## config.mk

```make
export PLATFORM = ihp-sg13g2
export DESIGN_NAME = conf_seq_ctrl
export DESIGN_NICKNAME = d
export VERILOG_FILES = /design/src/rtl/conf_seq_ctrl.sv
export SDC_FILE = /design/constraint.sdc
export NUM_CORES = 1
export LEC_CHECK = 0
export ABC_AREA = 1
export BUFFER_PORTS_ARGS = -buffer_cell sg13g2_buf_2
export CELL_PAD_IN_SITES_DETAIL_PLACEMENT = 1
export CELL_PAD_IN_SITES_GLOBAL_PLACEMENT = 1
export CORE_MARGIN = 20
export CORE_UTILIZATION = 35
export CTS_CLUSTER_DIAMETER = 80
export CTS_CLUSTER_SIZE = 4
export DETAILED_ROUTE_END_ITERATION = 8
export GPL_ROUTABILITY_DRIVEN = 0
export GPL_TIMING_DRIVEN = 0
export HOLD_SLACK_MARGIN = 0.06
export PLACE_DENSITY_LB_ADDON = 0.25
export SLEW_MARGIN = 20
export SYNTH_ARGS = -nofsm -noshare
export SYNTH_HDL_FRONTEND = slang
export SYNTH_SLANG_ARGS = --single-unit
export TNS_END_PERCENT = 50
```

## constraint.sdc

```tcl
create_clock -name clk_i -period 1.65 [get_ports clk_i]
set_input_delay 0.165 -clock clk_i [delete_from_list [all_inputs] [get_ports clk_i]]
set_output_delay 0.165 -clock clk_i [all_outputs]
set_load 0.01 [all_outputs]
```

## src/rtl/conf_seq_ctrl.sv

```systemverilog
`default_nettype none
// +--------------------------------------------------------------------------+
// | Module   : conf_seq_ctrl                                                  |
// | Purpose  : Streams kernel instruction words into N_RC configuration       |
// |            register files, then replays them by driving a shared PC      |
// |            with read/clock enables.                                      |
// | Options  : CONF_SEQ_PERF_EN builds the saturating exec cycle counter;     |
// |            when undefined perf_cycles_o is tied to 0.                    |
// | Revision : 1.0 - initial release                                         |
// +--------------------------------------------------------------------------+
module conf_seq_ctrl #(
  parameter int N_RC    = 4,
  parameter int N_CREG  = 32,
  parameter int INSTR_W = 32,
  parameter int LOOP_W  = 16,
  localparam int PC_W   = $clog2(N_CREG)
) (
  input  logic               clk_i,
  input  logic               rst_i,
  input  logic               cmd_load_i,
  input  logic               cmd_exec_i,
  input  logic               abort_i,
  input  logic [PC_W-1:0]    last_pc_i,
  input  logic [LOOP_W-1:0]  loop_cnt_i,
  input  logic               instr_valid_i,
  input  logic [INSTR_W-1:0] instr_i,
  output logic               instr_ready_o,
  output logic [INSTR_W-1:0] conf_instr_o,
  output logic [N_RC-1:0]    conf_we_o,
  output logic               conf_re_o,
  output logic               conf_ce_o,
  output logic [PC_W-1:0]    global_pc_o,
  output logic               busy_o,
  output logic               done_o,
  output logic [31:0]        perf_cycles_o
);

  localparam int RC_W = (N_RC > 1) ? $clog2(N_RC) : 1;

  typedef enum logic [2:0] {
    S_IDLE  = 3'd0,
    S_LOAD  = 3'd1,
    S_EXEC  = 3'd2,
    S_DRAIN = 3'd3,
    S_DONE  = 3'd4
  } state_t;

  state_t            state_q, state_d;
  logic [PC_W-1:0]   pc_q, pc_d;
  logic [RC_W-1:0]   rc_idx_q, rc_idx_d;
  logic [LOOP_W-1:0] iter_q, iter_d;
  logic [PC_W-1:0]   last_pc_q, last_pc_d;
  // Final iteration index, i.e. max(loop_cnt,1)-1, so the wrap test is a plain compare.
  logic [LOOP_W-1:0] iter_last_q, iter_last_d;
  logic              beat;

  // State and counter registers; async reset returns to IDLE with all counters cleared.
  always_ff @(posedge clk_i or posedge rst_i) begin
    if (rst_i) begin
      state_q     <= S_IDLE;
      pc_q        <= '0;
      rc_idx_q    <= '0;
      iter_q      <= '0;
      last_pc_q   <= '0;
      iter_last_q <= '0;
    end else begin
      state_q     <= state_d;
      pc_q        <= pc_d;
      rc_idx_q    <= rc_idx_d;
      iter_q      <= iter_d;
      last_pc_q   <= last_pc_d;
      iter_last_q <= iter_last_d;
    end
  end

  // Next-state, counter update and all combinational outputs.
  always_comb begin
    state_d       = state_q;
    pc_d          = pc_q;
    rc_idx_d      = rc_idx_q;
    iter_d        = iter_q;
    last_pc_d     = last_pc_q;
    iter_last_d   = iter_last_q;
    instr_ready_o = 1'b0;
    conf_instr_o  = '0;
    conf_we_o     = '0;
    conf_re_o     = 1'b0;
    conf_ce_o     = 1'b0;
    global_pc_o   = '0;
    busy_o        = (state_q != S_IDLE);
    done_o        = 1'b0;
    beat          = 1'b0;

    case (state_q)
      S_IDLE: begin
        if (cmd_load_i) begin
          state_d   = S_LOAD;
          pc_d      = '0;
          rc_idx_d  = '0;
          last_pc_d = last_pc_i;
        end else if (cmd_exec_i) begin
          state_d     = S_EXEC;
          pc_d        = '0;
          rc_idx_d    = '0;
          iter_d      = '0;
          last_pc_d   = last_pc_i;
          iter_last_d = (loop_cnt_i == '0) ? '0 : loop_cnt_i - LOOP_W'(1);
        end
      end

      S_LOAD: begin
        // An abort in the same cycle must not let a beat through.
        instr_ready_o = ~abort_i;
        beat          = instr_valid_i & ~abort_i;
        global_pc_o   = pc_q;
        if (beat) begin
          conf_we_o    = N_RC'(1) << rc_idx_q;
          conf_ce_o    = 1'b1;
          conf_instr_o = instr_i;
          if (rc_idx_q == RC_W'(N_RC - 1)) begin
            rc_idx_d = '0;
            if (pc_q == last_pc_q) begin
              state_d = S_DONE;
              pc_d    = '0;
            end else begin
              pc_d = pc_q + PC_W'(1);
            end
          end else begin
            rc_idx_d = rc_idx_q + RC_W'(1);
          end
        end
      end

      S_EXEC: begin
        conf_re_o   = 1'b1;
        conf_ce_o   = 1'b1;
        global_pc_o = pc_q;
        if (pc_q == last_pc_q) begin
          pc_d = '0;
          if (iter_q == iter_last_q) begin
            state_d = S_DRAIN;
            iter_d  = '0;
          end else begin
            iter_d = iter_q + LOOP_W'(1);
          end
        end else begin
          pc_d = pc_q + PC_W'(1);
        end
      end

      // One extra clock-enabled cycle lets the files consume the last registered read.
      S_DRAIN: begin
        conf_ce_o = 1'b1;
        state_d   = S_DONE;
      end

      S_DONE: begin
        done_o  = 1'b1;
        state_d = S_IDLE;
      end

      default: begin
        state_d = S_IDLE;
      end
    endcase

    if (abort_i && (state_q != S_IDLE)) begin
      state_d  = S_IDLE;
      pc_d     = '0;
      rc_idx_d = '0;
      iter_d   = '0;
    end
  end

`ifdef CONF_SEQ_PERF_EN
  logic [31:0] perf_q, perf_d;

  // Saturating count of EXEC/DRAIN cycles, cleared on the IDLE->EXEC transition.
  always_comb begin
    perf_d = perf_q;
    if ((state_q == S_IDLE) && cmd_exec_i && !cmd_load_i) begin
      perf_d = '0;
    end else if (((state_q == S_EXEC) || (state_q == S_DRAIN)) && (perf_q != '1)) begin
      perf_d = perf_q + 32'd1;
    end
  end

  // Performance counter register.
  always_ff @(posedge clk_i or posedge rst_i) begin
    if (rst_i) begin
      perf_q <= '0;
    end else begin
      perf_q <= perf_d;
    end
  end

  assign perf_cycles_o = perf_q;
`else
  assign perf_cycles_o = 32'd0;
`endif

endmodule
`default_nettype wire

```

## ihp-sg13g2_excerpts/config.mk

```make
# Some lines of ihp-sg13g2/config.mk
# A value set with ?= is a default, which the design's own settings replace.
export DONT_USE_CELLS += \
sg13g2_lgcp_1 \
sg13g2_sighold \
sg13g2_slgcp_1 \
sg13g2_dfrbp_2
export CORE_MARGIN ?= 17.5
export PLACE_DENSITY ?= 0.65
export MIN_ROUTING_LAYER    ?= Metal2
export MAX_ROUTING_LAYER    ?= Metal5
```

## ihp-sg13g2_excerpts/tech.lef

```lef
# Some lines of ihp-sg13g2/lef/sg13g2_tech.lef
LAYER Metal2
  TYPE ROUTING ;
  DIRECTION VERTICAL ;
  PITCH 0.48 ;
  WIDTH 0.20 ;
END Metal2
LAYER Metal3
  TYPE ROUTING ;
  DIRECTION HORIZONTAL ;
  PITCH 0.42 ;
  WIDTH 0.20 ;
END Metal3
LAYER Metal4
  TYPE ROUTING ;
  DIRECTION VERTICAL ;
  PITCH 0.48 ;
  WIDTH 0.20 ;
END Metal4
LAYER Metal5
  TYPE ROUTING ;
  DIRECTION HORIZONTAL ;
  PITCH 0.42 ;
  WIDTH 0.20 ;
END Metal5
# Some lines of ihp-sg13g2/lef/sg13g2_stdcell.lef
SITE CoreSite
  CLASS CORE ;
  SIZE 0.48 BY 3.78 ;
END CoreSite
```

## ihp-sg13g2_excerpts/setRC.tcl

```tcl
# Some lines of ihp-sg13g2/setRC.tcl
# Resistance in kohm and capacitance in pF, per um of wire. Final timing uses extracted values instead.
set_layer_rc -layer Metal2 -resistance 2.53519E-03 -capacitance 1.69121E-04
set_layer_rc -layer Metal3 -resistance 1.54329E-03 -capacitance 1.82832E-04
set_layer_rc -layer Metal4 -resistance 6.31424E-04 -capacitance 1.66454E-04
set_layer_rc -layer Metal5 -resistance 6.84051E-04 -capacitance 8.57431E-05
set_wire_rc -signal -resistance 2.07259E-03 -capacitance 1.73072E-04
set_wire_rc -clock -resistance 2.48603E-03 -capacitance 1.44812E-04
```

## ihp-sg13g2_excerpts/cells.lib

```liberty
/* Excerpt of the cell library that the flow read, with its values unchanged. It holds, for a
   selection of cell families, the type with the most instances after synthesis of run 1. It also
   covers part of the worst setup path after synthesis of run 1. Some of that path's arcs have their
   delay table, in full. The other tables are samples, cut to their first index points. Everything
   else is left out. */
/* ihp-sg13g2/lib/sg13g2_stdcell_typ_1p20V_25C.lib */
library (sg13g2_stdcell_typ_1p20V_25C) {
  delay_model : table_lookup;
  capacitive_load_unit (1,pf);
  leakage_power_unit : "1pW";
  time_unit : "1ns";
  voltage_unit : "1V";
  input_threshold_pct_fall : 50;
  input_threshold_pct_rise : 50;
  nom_temperature : 25;
  nom_voltage : 1.2;
  output_threshold_pct_fall : 50;
  output_threshold_pct_rise : 50;
  slew_lower_threshold_pct_fall : 20;
  slew_lower_threshold_pct_rise : 20;
  slew_upper_threshold_pct_fall : 80;
  slew_upper_threshold_pct_rise : 80;
  operating_conditions (sg13g2_stdcell_typ_1p20V_25C) {
    process : 1;
    temperature : 25;
    voltage : 1.2;
  }
  lu_table_template (TIMING_DELAY_7x7ds1) {
    variable_1 : input_net_transition;
    variable_2 : total_output_net_capacitance;
  }
  power_lut_template (passive_POWER_7x1ds1) {
    variable_1 : input_transition_time;
  }
  cell (sg13g2_buf_1) {
    area : 7.2576;
    cell_leakage_power : 110.317;
    pin (X) {
      direction : "output";
      function : "A";
      max_capacitance : 0.3;
    }
    pin (A) {
      direction : "input";
      capacitance : 0.00226339;
      rise_capacitance : 0.00229273;
      fall_capacitance : 0.00223405;
    }
  }
  cell (sg13g2_dfrbpq_1) {
    area : 48.9888;
    cell_leakage_power : 510.516;
    pin (Q) {
      direction : "output";
      function : "IQ";
      max_capacitance : 0.3;
    }
    pin (CLK) {
      direction : "input";
      capacitance : 0.00276968;
      rise_capacitance : 0.00296935;
      fall_capacitance : 0.00253673;
      internal_power () {
        rise_power (passive_POWER_7x1ds1) {
          index_1 ("0.0186, 0.0966, 0.174");
          values ( \
            "0.0110468, 0.0106605, 0.0106869" \
          );
        }
      }
    }
    pin (D) {
      direction : "input";
      capacitance : 0.00141962;
      rise_capacitance : 0.00140953;
      fall_capacitance : 0.00142972;
    }
    pin (RESET_B) {
      direction : "input";
      capacitance : 0.00508666;
      rise_capacitance : 0.00509659;
      fall_capacitance : 0.00507838;
    }
    ff (IQ,IQN) {
      clear : "RESET_B'";
      clocked_on : "CLK";
      next_state : "D";
    }
  }
  cell (sg13g2_inv_1) {
    area : 5.4432;
    cell_leakage_power : 63.0032;
    pin (Y) {
      direction : "output";
      function : "!(A)";
      max_capacitance : 0.3;
    }
    pin (A) {
      direction : "input";
      capacitance : 0.00286745;
      rise_capacitance : 0.0029192;
      fall_capacitance : 0.00281571;
    }
  }
  cell (sg13g2_nand2_1) {
    area : 7.2576;
    cell_leakage_power : 81.2456;
    pin (Y) {
      direction : "output";
      function : "!(A*B)";
      max_capacitance : 0.3;
      timing () {
        related_pin : "A";
        timing_sense : negative_unate;
        timing_type : combinational;
        cell_fall (TIMING_DELAY_7x7ds1) {
          index_1 ("0.0186, 0.0966, 0.174, 0.3294, 0.6408, 1.263, 2.5074");
          index_2 ("0.001, 0.0234, 0.039, 0.0648, 0.108, 0.18, 0.3");
          values ( \
            "0.0301493, 0.124142, 0.187883, 0.29313, 0.469409, 0.762919, 1.25192", \
            "0.0529312, 0.165599, 0.230177, 0.335584, 0.511926, 0.805905, 1.2946", \
            "0.0657727, 0.201198, 0.27019, 0.377409, 0.55381, 0.84744, 1.33675", \
            "0.083334, 0.257155, 0.338092, 0.455491, 0.636576, 0.930417, 1.41947", \
            "0.108238, 0.339725, 0.442995, 0.58445, 0.789091, 1.09727, 1.58804", \
            "0.142924, 0.458353, 0.594399, 0.778627, 1.03151, 1.38982, 1.91688", \
            "0.191579, 0.617376, 0.80621, 1.05328, 1.38733, 1.84044, 2.47157" \
          );
        }
      }
    }
    pin (A) {
      direction : "input";
      capacitance : 0.00288593;
      rise_capacitance : 0.00292764;
      fall_capacitance : 0.00284422;
    }
    pin (B) {
      direction : "input";
      capacitance : 0.00297812;
      rise_capacitance : 0.00309603;
      fall_capacitance : 0.0028602;
    }
  }
  cell (sg13g2_nor2_2) {
    area : 10.8864;
    pin (Y) {
      direction : "output";
      function : "!(A+B)";
      max_capacitance : 0.3;
      timing () {
        related_pin : "A";
        timing_sense : negative_unate;
        timing_type : combinational;
        cell_rise (TIMING_DELAY_7x7ds1) {
          index_1 ("0.0186, 0.0966, 0.174, 0.3294, 0.6408, 1.263, 2.5074");
          index_2 ("0.001, 0.0234, 0.039, 0.0648, 0.108, 0.18, 0.3");
          values ( \
            "0.0393946, 0.106203, 0.15156, 0.226241, 0.351065, 0.55913, 0.905332", \
            "0.0627281, 0.136898, 0.183051, 0.258155, 0.383367, 0.591488, 0.938075", \
            "0.0745904, 0.16073, 0.209575, 0.286174, 0.411712, 0.620061, 0.966714", \
            "0.0886413, 0.198483, 0.254663, 0.338018, 0.468399, 0.678387, 1.02547", \
            "0.103554, 0.253653, 0.325128, 0.424193, 0.570256, 0.792368, 1.14477", \
            "0.12346, 0.326083, 0.422011, 0.551189, 0.728166, 0.984079, 1.36435", \
            "0.151259, 0.4223, 0.551574, 0.725507, 0.961217, 1.27751, 1.72753" \
          );
        }
      }
    }
    pin (A) {
      direction : "input";
      capacitance : 0.00580332;
      rise_capacitance : 0.0057576;
      fall_capacitance : 0.00584904;
    }
    pin (B) {
      direction : "input";
      capacitance : 0.00560432;
      rise_capacitance : 0.00575112;
      fall_capacitance : 0.00545751;
    }
  }
}
```

### Cells and area after synthesis of run 1, for the excerpt's cell types

Instances and area
* nand2_1: count 74, area 537.1 µm²
* inv_1: count 50, area 272.2 µm²
* dfrbpq_1: count 47, area 2302.5 µm²
* buf_1: count 40, area 290.3 µm²
* nor2_2: count 4, area 43.5 µm²
* other types (25): count 203, area 2002.9 µm²
* total: count 418, area 5448.5 µm²

### Slew, load and delay along the worst setup path after synthesis of run 1

OpenSTA, ideal clock, no wires.

* kind: input -> register
* arrival at the input port: 0.1650 ns

Arcs
* nor2_2: timing arc A -> Y, edge in and out fall -> rise, input slew 0.0000 ns, output load 0.0088 pF, arc delay 0.0563 ns, output arrival 0.2213 ns
* nand4_1: timing arc A -> Y, edge in and out rise -> fall, input slew 0.0517 ns, output load 0.0141 pF, arc delay 0.1747 ns, output arrival 0.3960 ns
* nor3_2: timing arc C -> Y, edge in and out fall -> rise, input slew 0.1892 ns, output load 0.0117 pF, arc delay 0.1401 ns, output arrival 0.5361 ns
* nand4_1: timing arc A -> Y, edge in and out rise -> fall, input slew 0.1311 ns, output load 0.0141 pF, arc delay 0.2040 ns, output arrival 0.7401 ns
* nor3_2: timing arc C -> Y, edge in and out fall -> rise, input slew 0.1967 ns, output load 0.0088 pF, arc delay 0.1266 ns, output arrival 0.8666 ns
* nand3_1: timing arc A -> Y, edge in and out rise -> fall, input slew 0.1157 ns, output load 0.0114 pF, arc delay 0.1442 ns, output arrival 1.0109 ns
* nor2_2: timing arc B -> Y, edge in and out fall -> rise, input slew 0.1283 ns, output load 0.0124 pF, arc delay 0.1011 ns, output arrival 1.1120 ns
* nand2b_2: timing arc B -> Y, edge in and out rise -> fall, input slew 0.0857 ns, output load 0.0149 pF, arc delay 0.0818 ns, output arrival 1.1938 ns
* buf_4: timing arc A -> X, edge in and out fall -> fall, input slew 0.0668 ns, output load 0.0284 pF, arc delay 0.1048 ns, output arrival 1.2986 ns
* nand2_1: timing arc A -> Y, edge in and out fall -> rise, input slew 0.0377 ns, output load 0.0029 pF, arc delay 0.0338 ns, output arrival 1.3324 ns
* nand2_1: timing arc A -> Y, edge in and out rise -> fall, input slew 0.0311 ns, output load 0.0014 pF, arc delay 0.0356 ns, output arrival 1.3680 ns

* arrival: 1.3680 ns
* data required time: 1.5309 ns
* setup slack: 0.1629 ns

==> flow_metrics.env, run 1 <==
export IMPL_grt_pass1_wl_um=21690
export IMPL_drt_pass1_iterations=4
export IMPL_drv_fanout=0
export IMPL_ctsLongestPathBuffers=2
export IMPL_drt_wirelength_per_cell_um=24.09
export IMPL_crit_path_start_kind="flop"
export IMPL_final_max_slew_violation_count=0
export IMPL_number_of_global_route_vias_before_repair=3149
export IMPL_critical_path_cell_chain="nor2_2, inv_1, nor2_2, nand3_1, buf_2, inv_1, nor2_1, nand2_2, inv_2, nor2_1, buf_1, buf_4, a21oi_1, and2_1"
export IMPL_num_nets_final=669
export IMPL_sw_frac_of_total_pct=28.22
export IMPL_synth_cell_area_mm2=0.005449
export IMPL_intPower_uw=2732
export IMPL_synth_compound_gate_area_share_pct=7.323
export IMPL_layout_cells_most_common_list="110 x sg13g2_buf_2, 78 x sg13g2_buf_1, 73 x sg13g2_nand2_1, 50 x sg13g2_inv_1, 47 x sg13g2_dfrbpq_1"
export IMPL_relSlewSlack_pct=87.45
export IMPL_vias=3016
export IMPL_static_leakage_power_uw=0.4540
export IMPL_timing_critical_path_slowest_cell_delay_ps=230
export IMPL_synth_xor_area_share_pct=5.595
export IMPL_synthSimpleGateAreaFrac_pct=31.94
export IMPL_yosys_most_used_dff="sg13g2_dfrbpq_1"
export IMPL_die_h_um=164.8
export IMPL_layout_area_overhead_vs_synth_pct=31.04
export IMPL_fp_dieArea_mm2=0.02715
export IMPL_top_cell_family_by_delay_on_the_critical_path="simple AND/OR/NAND/NOR gates"
export IMPL_layout_cell_area_non_filler_mm2=0.007140
export IMPL_clock_latency_ps=230
export IMPL_synth_lib_cells_used_distinct=30
export IMPL_cts_inserted_buffers=9
export IMPL_run_status="complete, no violations"
export IMPL_worst_path_max_delay_cell="sg13g2_dfrbpq_1"
export IMPL_required_ps=1770
export IMPL_dp_hpwl_um=12170
export IMPL_synth_yosys_seq_area_share_pct=42.26
export IMPL_post_route_min_period_ps=1548
export IMPL_synth_mux_area_fraction_pct=1.665
export IMPL_fin_crit_sh_pct=93.84
export IMPL_drive_above_1_share_pct=22.66
export IMPL_hold_viol_final=0
export IMPL_drt_drc_violations_left=0
export IMPL_metal4WireLength_um=53
export IMPL_p_comb_share_pct=30.9
export IMPL_worst_slew_pin_slew_ps=314.7
export IMPL_rows=32
export IMPL_drt_initial_drc_count=82
export IMPL_fin_tns_setup_ps=0
export IMPL_maxcap_violations=0
export IMPL_fillCellCount=1187
export IMPL_routed_wirelength_um=14670
export IMPL_cts_sink_count=47
export IMPL_cts_root_buffer="sg13g2_buf_4"
export IMPL_hp_class="primary input to flop"
export IMPL_h_tree_levels=3
export IMPL_clock_power_share_pct=11.9
export IMPL_gr_total_overflow=0
export IMPL_setup_viol=0
export IMPL_setup_worst_path_class="flop to flop"
export IMPL_worst_skew_ps=5.440
export IMPL_core_area_mm2=0.01504
export IMPL_worst_setup_path_end_kind="flop"
export IMPL_wl_metal2_um=8123
export IMPL_top_level_ports=137
export IMPL_max_freq_mhz=645.8
export IMPL_most_common_library_cell_in_the_layout_ignoring_fill_and_taps="sg13g2_buf_2"
export IMPL_placed_area_mm2=0.006733
export IMPL_power_sequential_fraction_pct=57.2
export IMPL_metal3RoutedLength_um=6494
export IMPL_worst_hold_slack_ps=130.5
export IMPL_port_buffers=104
export IMPL_timing_critical_path_arrival_ps=1670
export IMPL_vias_per_cell=4.952
export IMPL_buffer_and_inverter_count_on_the_worst_path=6
export IMPL_max_vdd_ir_drop_uv=8234
export IMPL_dominant_combinational_cell_family_by_area_after_synthesis="simple AND/OR/NAND/NOR gates"
export IMPL_antennaDiodeCount=0
export IMPL_grt_max_degree=9
export IMPL_ant_nets=0
export IMPL_floorplan_initialDensity_pct=36.23
export IMPL_crit_path_max_fanout=8
export IMPL_yosys_register_bits=47
export IMPL_tap_cell_count=0
export IMPL_cts_tree="built"
export IMPL_syn_inst=418
export IMPL_yosys_warnings=1
export IMPL_dieWidth_um=164.8
export IMPL_track_usage_pct=7.039
export IMPL_power_dens_cells_mw_per_mm2=533.2
export IMPL_mean_area_per_synthesized_cell_um2=13.04
export IMPL_net_load_switching_power_uw=1074
export IMPL_clk_pin_slew_worst_paths_ps=50
export IMPL_antenna_found_initial=0
power groups by stage:
stage | logic (uW) | clock network [uW] | registers [uW]
5_1_grt | 1320 | 505 | 2200
3_5_place_dp | 1120 | 0 | 2200
6_report | 1180 | 453 | 2180
2_1_floorplan | 774 | 0 | 2140
3_3_place_gp | 1060 | 0 | 2190
4_1_cts | 1150 | 463 | 2180
state kept, by name, indices dropped and copies added, names as in the netlist:
name,cells
iter_last_q,16
iter_q,16
last_pc_q,5
pc_q,5
state_q,3
rc_idx_q,2
final timing paths:
path                                start             end  slack [ps]  cells past startpoint
setup / recovery               state_q[1]      iter_q[10]         100                     14
hold / removal               last_pc_i[4]    last_pc_q[4]         130                      2
setup reg to reg               state_q[1]      iter_q[10]         100                     14
hold reg to reg            iter_last_q[3]  iter_last_q[3]         310                      2
max in group asynchronous           rst_i  iter_last_q[5]         490                      6
min in group asynchronous           rst_i       iter_q[6]         300                      3
cells in the mapped netlist, drive strengths merged (4+ instances only):
library cell  instances  area share [%]
xor2                  6             1.6
dfrbpq               47              42
nand4                 8             1.6
and2                  4            0.67
a22oi                 5             1.0
nor2b                36             6.0
nor2                 42             5.9
o21ai                12             2.0
nand2                74             9.9
nand2b                8             1.4
nor3                 20             3.6
nand3                11             1.8
a21oi                23             3.8
xnor2                15             4.0
buf                  42             5.8
mux2                  5             1.7
inv                  52             5.3
cell families (layout without fill, tap and decap cells):
group | count (synthesis) | count (layout)
other | 1 | 32
AOI/OAI and AO/OA | 42 | 42
buffers and inverters | 94 | 254
muxes | 5 | 5
DFF | 47 | 47
and+or+nand+nor | 208 | 208
xor gates and xnor gates | 21 | 21
metal layers:
metal   track usage (%)  share of wire, %  vias up
Metal4                0              0.36        0
Metal5                0                 0        -
Metal1                -                 -     1678
Metal3            10.88                44       10
Metal2            18.10                55     1328
layout make-up:
type,count,area [um^2],area share (%)
Multi-Input combinational cell,276,2555,35.78
Sequential cell,47,2302,32.25
Timing Repair Buffer,150,1306,18.30
Buffer,42,315.7,4.422
Inverter,52,292.1,4.091
Tie cell,32,232.2,3.253
Clock buffer,9,130.6,1.830
Clock inverter,1,5.443,0.07624
per-stage QoR:
stage / utilization, % / cells / setup WS [ps] / total power (uW)
after detailed placement: 44.78 / 569 / -440.3 / 3313
after CTS: 46.45 / 593 / -18.62 / 3793
after global routing: 47.48 / 609 / -56.02 / 4024
final: 47.48 / 609 / 101.6 / 3807
after floorplan: - / 449 / 162.9 / 2916
after global placement: 44.00 / 553 / -165.5 / 3253
repair_timing:
action | CTS | global route
cloned | 0 | 0
resized for setup | 4 | 12
setup buffers | 14 | 18
hold endpoints to repair | 0 | 0
setup endpoints to repair | 49 | 48
pin swaps | 7 | 9
hold buffers | 0 | 0
Note: power is estimated with default switching activity, not from simulation.
==> run 2: changes to the inputs <==
CORE_MARGIN = unset   (was 20)
CTS_BUF_LIST = sg13g2_buf_8   (was unset)
SLEW_MARGIN = unset   (was 20)
==> run 2 against run 1 <==
Core utilization grew 0.87 points. Flip-flop and latch count stayed put. Register-to-register slack better by 30 ps. Worst hold slack improved by 59 ps. Count of clock-buffer cells in the layout unchanged. Via count is 3.0% higher. Maximum frequency is 2.2% higher. Non-clock buffer count is 8 higher. Sequential power is essentially flat. Combinational power about the same. Wire length is 0.96% lower. Total power rose by 7.0%. Critical path type unchanged.
==> flow_metrics.env, run 2 (synthesized netlist as in run 1, its figures left out) <==
export IMPL_cts_root_buffer="sg13g2_buf_8"
export IMPL_grt_max_degree=9
export IMPL_setup_reg_to_reg_worst_slack_ps=140
export IMPL_hold_viol_final=0
export IMPL_run_status="complete, no violations"
export IMPL_floorplan_initialDensity_pct=36.23
export IMPL_dieWidth_um=159.8
export IMPL_cts_hold_repair_buffers=0
export IMPL_p_total_uw=4072
export IMPL_core_area_mm2=0.01504
export IMPL_worst_slew_pin_slew_ps=290.3
export IMPL_crit_reg2reg_launch="state_q[1]"
export IMPL_tap_cell_count=0
export IMPL_drt_wirelength_per_cell_um=23.55
export IMPL_antenna_found_initial=0
export IMPL_placed_area_mm2=0.006733
export IMPL_power_dens_cells_mw_per_mm2=560.1
export IMPL_h_tree_levels=3
export IMPL_port_buffers=104
export IMPL_worst_hold_slack_ps=189.0
export IMPL_vias=3106
export IMPL_setup_viol=0
export IMPL_buffer_and_inverter_count_on_the_worst_path=5
export IMPL_required_ps=1710
export IMPL_worst_path_max_delay_cell="sg13g2_dfrbpq_2"
export IMPL_routed_wirelength_um=14530
export IMPL_worst_hold_path_endpoint="last_pc_q[4]"
export IMPL_worst_skew_ps=3.986
export IMPL_drv_fanout=0
export IMPL_drt_pass1_iterations=4
export IMPL_worst_setup_path_end_kind="flop"
export IMPL_fin_crit_sh_pct=91.80
export IMPL_hold_path_startpoint="last_pc_i[4]"
export IMPL_hold_path_cell_count=2
export IMPL_cts_inserted_buffers=9
export IMPL_die_h_um=159.8
export IMPL_max_freq_mhz=660.2
export IMPL_number_of_global_route_vias_before_repair=3189
export IMPL_fp_dieArea_mm2=0.02553
export IMPL_antennaDiodeCount=0
export IMPL_gr_total_overflow=0
export IMPL_rows=32
export IMPL_clock_latency_ps=170
export IMPL_drt_initial_drc_count=143
export IMPL_static_leakage_power_uw=0.4503
export IMPL_crit_path_max_fanout=7
export IMPL_timing_critical_path_arrival_ps=1570
export IMPL_final_max_slew_violation_count=0
export IMPL_ctsLongestPathBuffers=2
export IMPL_critical_path_cell_chain="nor2_2, inv_1, nor2_2, nand3_1, buf_1, inv_1, nor2_1, nand2_2, inv_2, nor2_2, buf_1, nand4_1, and2_1"
export IMPL_reg2reg_depth=13
export IMPL_max_vdd_ir_drop_uv=11670
export IMPL_cts_tree="built"
export IMPL_dp_hpwl_um=12170
export IMPL_drt_drc_violations_left=0
export IMPL_most_common_library_cell_in_the_layout_ignoring_fill_and_taps="sg13g2_buf_2"
export IMPL_layout_top_registers="iter_last_q (16), iter_q (16)"
export IMPL_setup_worst_path_class="flop to flop"
export IMPL_timing_critical_path_slowest_cell_delay_ps=210
export IMPL_top_cell_family_by_delay_on_the_critical_path="simple AND/OR/NAND/NOR gates"
export IMPL_layout_area_overhead_vs_synth_pct=33.43
export IMPL_layout_cells_most_common_list="106 x sg13g2_buf_2, 91 x sg13g2_buf_1, 73 x sg13g2_nand2_1, 49 x sg13g2_inv_1, 46 x sg13g2_dfrbpq_1"
export IMPL_post_route_min_period_ps=1515
export IMPL_num_nets_final=677
export IMPL_top_level_ports=137
export IMPL_layout_cell_area_non_filler_mm2=0.007270
export IMPL_cts_sink_count=47
export IMPL_path_common_cell="sg13g2_nor2_2"
export IMPL_vias_per_cell=5.034
export IMPL_hp_class="primary input to flop"
export IMPL_relSlewSlack_pct=88.42
export IMPL_timing_rr_end="iter_q[10]"
export IMPL_clk_pin_slew_worst_paths_ps=30
export IMPL_ant_nets=0
export IMPL_crit_path_start_kind="flop"
export IMPL_track_usage_pct=7.463
export IMPL_maxcap_violations=0
export IMPL_drive_above_1_share_pct=22.04
export IMPL_grt_pass1_wl_um=22000
## run 2: cell types whose count changed in the layout (fill, tap and decap cells not counted)
cell	delta
sg13g2_buf_2	-4
sg13g2_inv_2	+1
sg13g2_buf_1	+13
sg13g2_buf_8	+9
sg13g2_dfrbpq_1	-1
sg13g2_a21oi_2	-1
sg13g2_nor2_1	-2
sg13g2_dfrbpq_2	+1
sg13g2_a21oi_1	+1
sg13g2_inv_1	-1
sg13g2_nor2_2	+2
sg13g2_buf_4	-10
## run 2: area by class of cell
class                           count  area, um^2
Fill cell                        1157        7767
Multi-Input combinational cell    276        2556
Sequential cell                    47        2304
Timing Repair Buffer              158        1352
Buffer                             42       313.9
Inverter                           52       293.9
Tie cell                           32       232.2
Clock buffer                        9       212.3
Clock inverter                      1       5.443
## run 2: what timing repair did
item	in CTS	in global routing
gates cloned	0	0
pin swaps	5	11
gates resized for setup	4	10
endpoints found under the setup margin	32	38
setup buffers	7	33
## run 2: per-layer routing
metal	vias up	routed length, um	global-route usage [%]
Metal5	-	0	0
Metal4	0	103	0
Metal1	1694	-	-
Metal3	19	6809	12.29
Metal2	1393	7619	18.25
## run 2: how the worst max path moves through the flow
stage | start | to | slack, ps | cells after the start
floorplan | loop_cnt_i[0] | iter_last_q[3] | 160 | 11
finish | state_q[1] | iter_q[10] | 140 | 13
global placement | state_q[1] | iter_q[8] | -180 | 14
CTS | state_q[1] | iter_q[8] | -3 | 14
detailed placement | loop_cnt_i[0] | iter_last_q[6] | -390 | 13
global route | loop_cnt_i[0] | iter_last_q[6] | -20 | 13
## run 2: report_power, final
part	internal, uW	switching [uW]
registers	2010	173
clock network	403	279
logic	538	668
total	2950	1120
## run 2: through the flow
| stage | util, % | cells | setup slack, ps | TNS, ps |
|---|---|---|---|---|
| finish | 48.35 | 617 | 135.2 | 0 |
| global route | 48.35 | 617 | -22.65 | -70.01 |
| CTS | 46.65 | 586 | -3.208 | -4.071 |
| detailed placement | 44.78 | 569 | -388.8 | -6721 |
| global placement | 44.00 | 553 | -181.4 | -3313 |
| floorplan | - | 449 | 162.9 | 0 |
## run 2: worst reg2reg max path, stage delays in order (launching register included)
cell	delay, ps
sg13g2_dfrbpq_2	210
sg13g2_nor2_2	90
sg13g2_inv_1	50
sg13g2_nor2_2	80
sg13g2_nand3_1	100
sg13g2_buf_1	120
sg13g2_inv_1	70
sg13g2_nor2_1	50
sg13g2_nand2_2	80
sg13g2_inv_2	70
sg13g2_nor2_2	110
sg13g2_buf_1	110
sg13g2_nand4_1	140
sg13g2_and2_1	120
==> run 3: changes to the inputs <==
GPL_TIMING_DRIVEN = 1   (was 0)
REMOVE_ABC_BUFFERS = 1   (was unset)
==> run 3 against run 2 <==
Cell count fell by 11%. Sequential share of layout area rose by 2.3 points. Worst hold slack got worse by 4.3 ps. Register-to-register slack improved by 40 ps. Non-clock buffer count fell by 65.
==> flow_metrics.env, run 3 (synthesized netlist as in run 1, its figures left out) <==
export IMPL_run_status="complete, no violations"
export IMPL_critical_path_cell_chain="nor2_1, inv_1, nor2_2, buf_1, a22oi_1, nand2_1, nor2_2, nand3_1, nor2_2, nand2_1, xnor2_1, nor2_1"
export IMPL_num_nets_final=612
export IMPL_final_max_slew_violation_count=0
export IMPL_drv_fanout=0
export IMPL_drt_drc_violations_left=0
export IMPL_maxcap_violations=0
export IMPL_path_common_cell="sg13g2_nor2_2"
export IMPL_dpl_worst_slack_ps=40.62
export IMPL_grt_max_degree=9
export IMPL_relSlewSlack_pct=90.60
export IMPL_worst_slew_pin_slew_ps=235.8
export IMPL_buffer_and_inverter_count_on_the_worst_path=2
export IMPL_fin_crit_sh_pct=89.38
export IMPL_h_tree_levels=3
export IMPL_layout_area_overhead_vs_synth_pct=24.38
export IMPL_top_level_ports=137
export IMPL_fin_tns_setup_ps=0
export IMPL_timing_critical_path_arrival_ps=1530
export IMPL_cts_hold_repair_buffers=0
export IMPL_crit_path_start_kind="flop"
export IMPL_power_dens_cells_mw_per_mm2=586.8
export IMPL_highest_signal_layer="Metal4"
export IMPL_tap_cell_count=0
export IMPL_metal3RoutedLength_um=6603
export IMPL_worst_hold_slack_ps=184.8
export IMPL_crit_path_max_fanout=6
export IMPL_placed_area_mm2=0.006526
export IMPL_cts_root_buffer="sg13g2_buf_8"
export IMPL_cts_inserted_buffers=9
export IMPL_drt_wirelength_per_cell_um=24.02
export IMPL_max_vdd_ir_drop_uv=7318
export IMPL_drt_initial_drc_count=94
export IMPL_layout_cell_area_non_filler_mm2=0.006777
export IMPL_fp_dieArea_mm2=0.02553
export IMPL_postLayoutSetupSlackWorst_ps=175.2
export IMPL_required_ps=1700
export IMPL_hp_class="primary input to flop"
export IMPL_rows=32
export IMPL_cts_tree="built"
export IMPL_setup_viol=0
export IMPL_antenna_found_initial=0
export IMPL_track_usage_pct=7.112
export IMPL_fillCellCount=1167
export IMPL_grt_pass1_wl_um=20740
export IMPL_unrepaired_setup_endpoints_after_global_routing="no"
export IMPL_hold_viol_final=0
export IMPL_max_freq_mhz=678.1
export IMPL_floorplan_initialDensity_pct=36.23
export IMPL_gr_total_overflow=0
export IMPL_layout_top_registers="iter_last_q (16), iter_q (16)"
export IMPL_port_buffers=104
export IMPL_metal4WireLength_um=155
export IMPL_number_of_global_route_vias_before_repair=3145
export IMPL_clk_pin_slew_worst_paths_ps=30
export IMPL_top_cell_family_by_delay_on_the_critical_path="simple AND/OR/NAND/NOR gates"
export IMPL_most_common_library_cell_in_the_layout_ignoring_fill_and_taps="sg13g2_buf_2"
export IMPL_vias=2864
export IMPL_drt_pass1_iterations=4
export IMPL_core_area_mm2=0.01504
export IMPL_vias_per_cell=5.188
export IMPL_drive_above_1_share_pct=23.91
export IMPL_static_leakage_power_uw=0.4875
export IMPL_timing_critical_path_slowest_cell_delay_ps=210
export IMPL_cts_sink_count=47
export IMPL_ctsLongestPathBuffers=2
export IMPL_wl_metal2_um=6497
export IMPL_worst_path_max_delay_cell="sg13g2_dfrbpq_1"
export IMPL_post_route_min_period_ps=1475
export IMPL_routed_wirelength_um=13260
export IMPL_layout_cells_most_common_list="109 x sg13g2_buf_2, 73 x sg13g2_nand2_1, 51 x sg13g2_inv_1, 47 x sg13g2_dfrbpq_1, 36 x sg13g2_nor2b_1"
export IMPL_worst_skew_ps=3.014
export IMPL_antennaDiodeCount=0
export IMPL_dieWidth_um=159.8
export IMPL_worst_setup_path_end_kind="flop"
export IMPL_die_h_um=159.8
export IMPL_setup_worst_path_class="flop to flop"
export IMPL_dp_hpwl_um=11510
export IMPL_ant_nets=0
export IMPL_clock_latency_ps=170
==> run 3: per-stage QoR <==
stage	instances	total power, uW	util (%)
4_1_cts	551	4007	44.85
6_report	552	3977	45.07
3_5_place_dp	541	3316	43.40
5_1_grt	552	4241	45.07
2_1_floorplan	407	2889	-
3_3_place_gp	541	3272	43.40
==> run 3: metal layers <==
metal | global-route usage, % | vias to the layer above
Metal2 | 16.81 | 1272
Metal4 | 0 | 0
Metal1 | - | 1571
Metal5 | 0 | -
Metal3 | 12.15 | 21
==> run 3: worst paths after layout <==
kind | from | endpoint | slack, ps | cells after the start
min in group asynchronous | rst_i | last_pc_q[2] | 290 | 2
setup / recovery | state_q[2] | pc_q[4] | 180 | 12
max in group asynchronous | rst_i | iter_q[10] | 900 | 4
hold reg to reg | iter_last_q[3] | iter_last_q[3] | 300 | 2
hold / removal | last_pc_i[3] | last_pc_q[3] | 180 | 2
setup reg to reg | state_q[2] | pc_q[4] | 180 | 12
==> run 3: what timing repair did <==
| item | 4_1_cts | 5_1_grt |
|---|---|---|
| endpoints found under the setup margin | 0 | 52 |
| setup buffers | 0 | 1 |
| gates resized for setup | 0 | 7 |
==> run 3: area by class of cell <==
| class | count | area (um^2) | area share [%] |
|---|---|---|---|
| clock buffer | 9 | 212.3 | 3.133 |
| clock inverter | 1 | 5.443 | 0.08032 |
| inverter | 52 | 290.3 | 4.284 |
| multi-input combinational | 276 | 2556 | 37.72 |
| sequential | 47 | 2302 | 33.98 |
| tie | 32 | 232.2 | 3.427 |
| timing repair buffer | 135 | 1178 | 17.38 |
==> run 3: power by group <==
part           switching (uW)  internal [uW]  total [uW]
combinational             638            491        1130
sequential                165           2010        2180
clock                     270            402         673
total                    1070           2900        3980
==> run 3: worst register-to-register path, stage delays in order, from the launching register on <==
cell             delay [ps]
sg13g2_dfrbpq_1         210
sg13g2_nor2_1            90
sg13g2_inv_1             50
sg13g2_nor2_2            30
sg13g2_buf_1            120
sg13g2_a22oi_1          120
sg13g2_nand2_1          100
sg13g2_nor2_2            90
sg13g2_nand3_1          180
sg13g2_nor2_2           110
sg13g2_nand2_1           90
sg13g2_xnor2_1          110
sg13g2_nor2_1            50
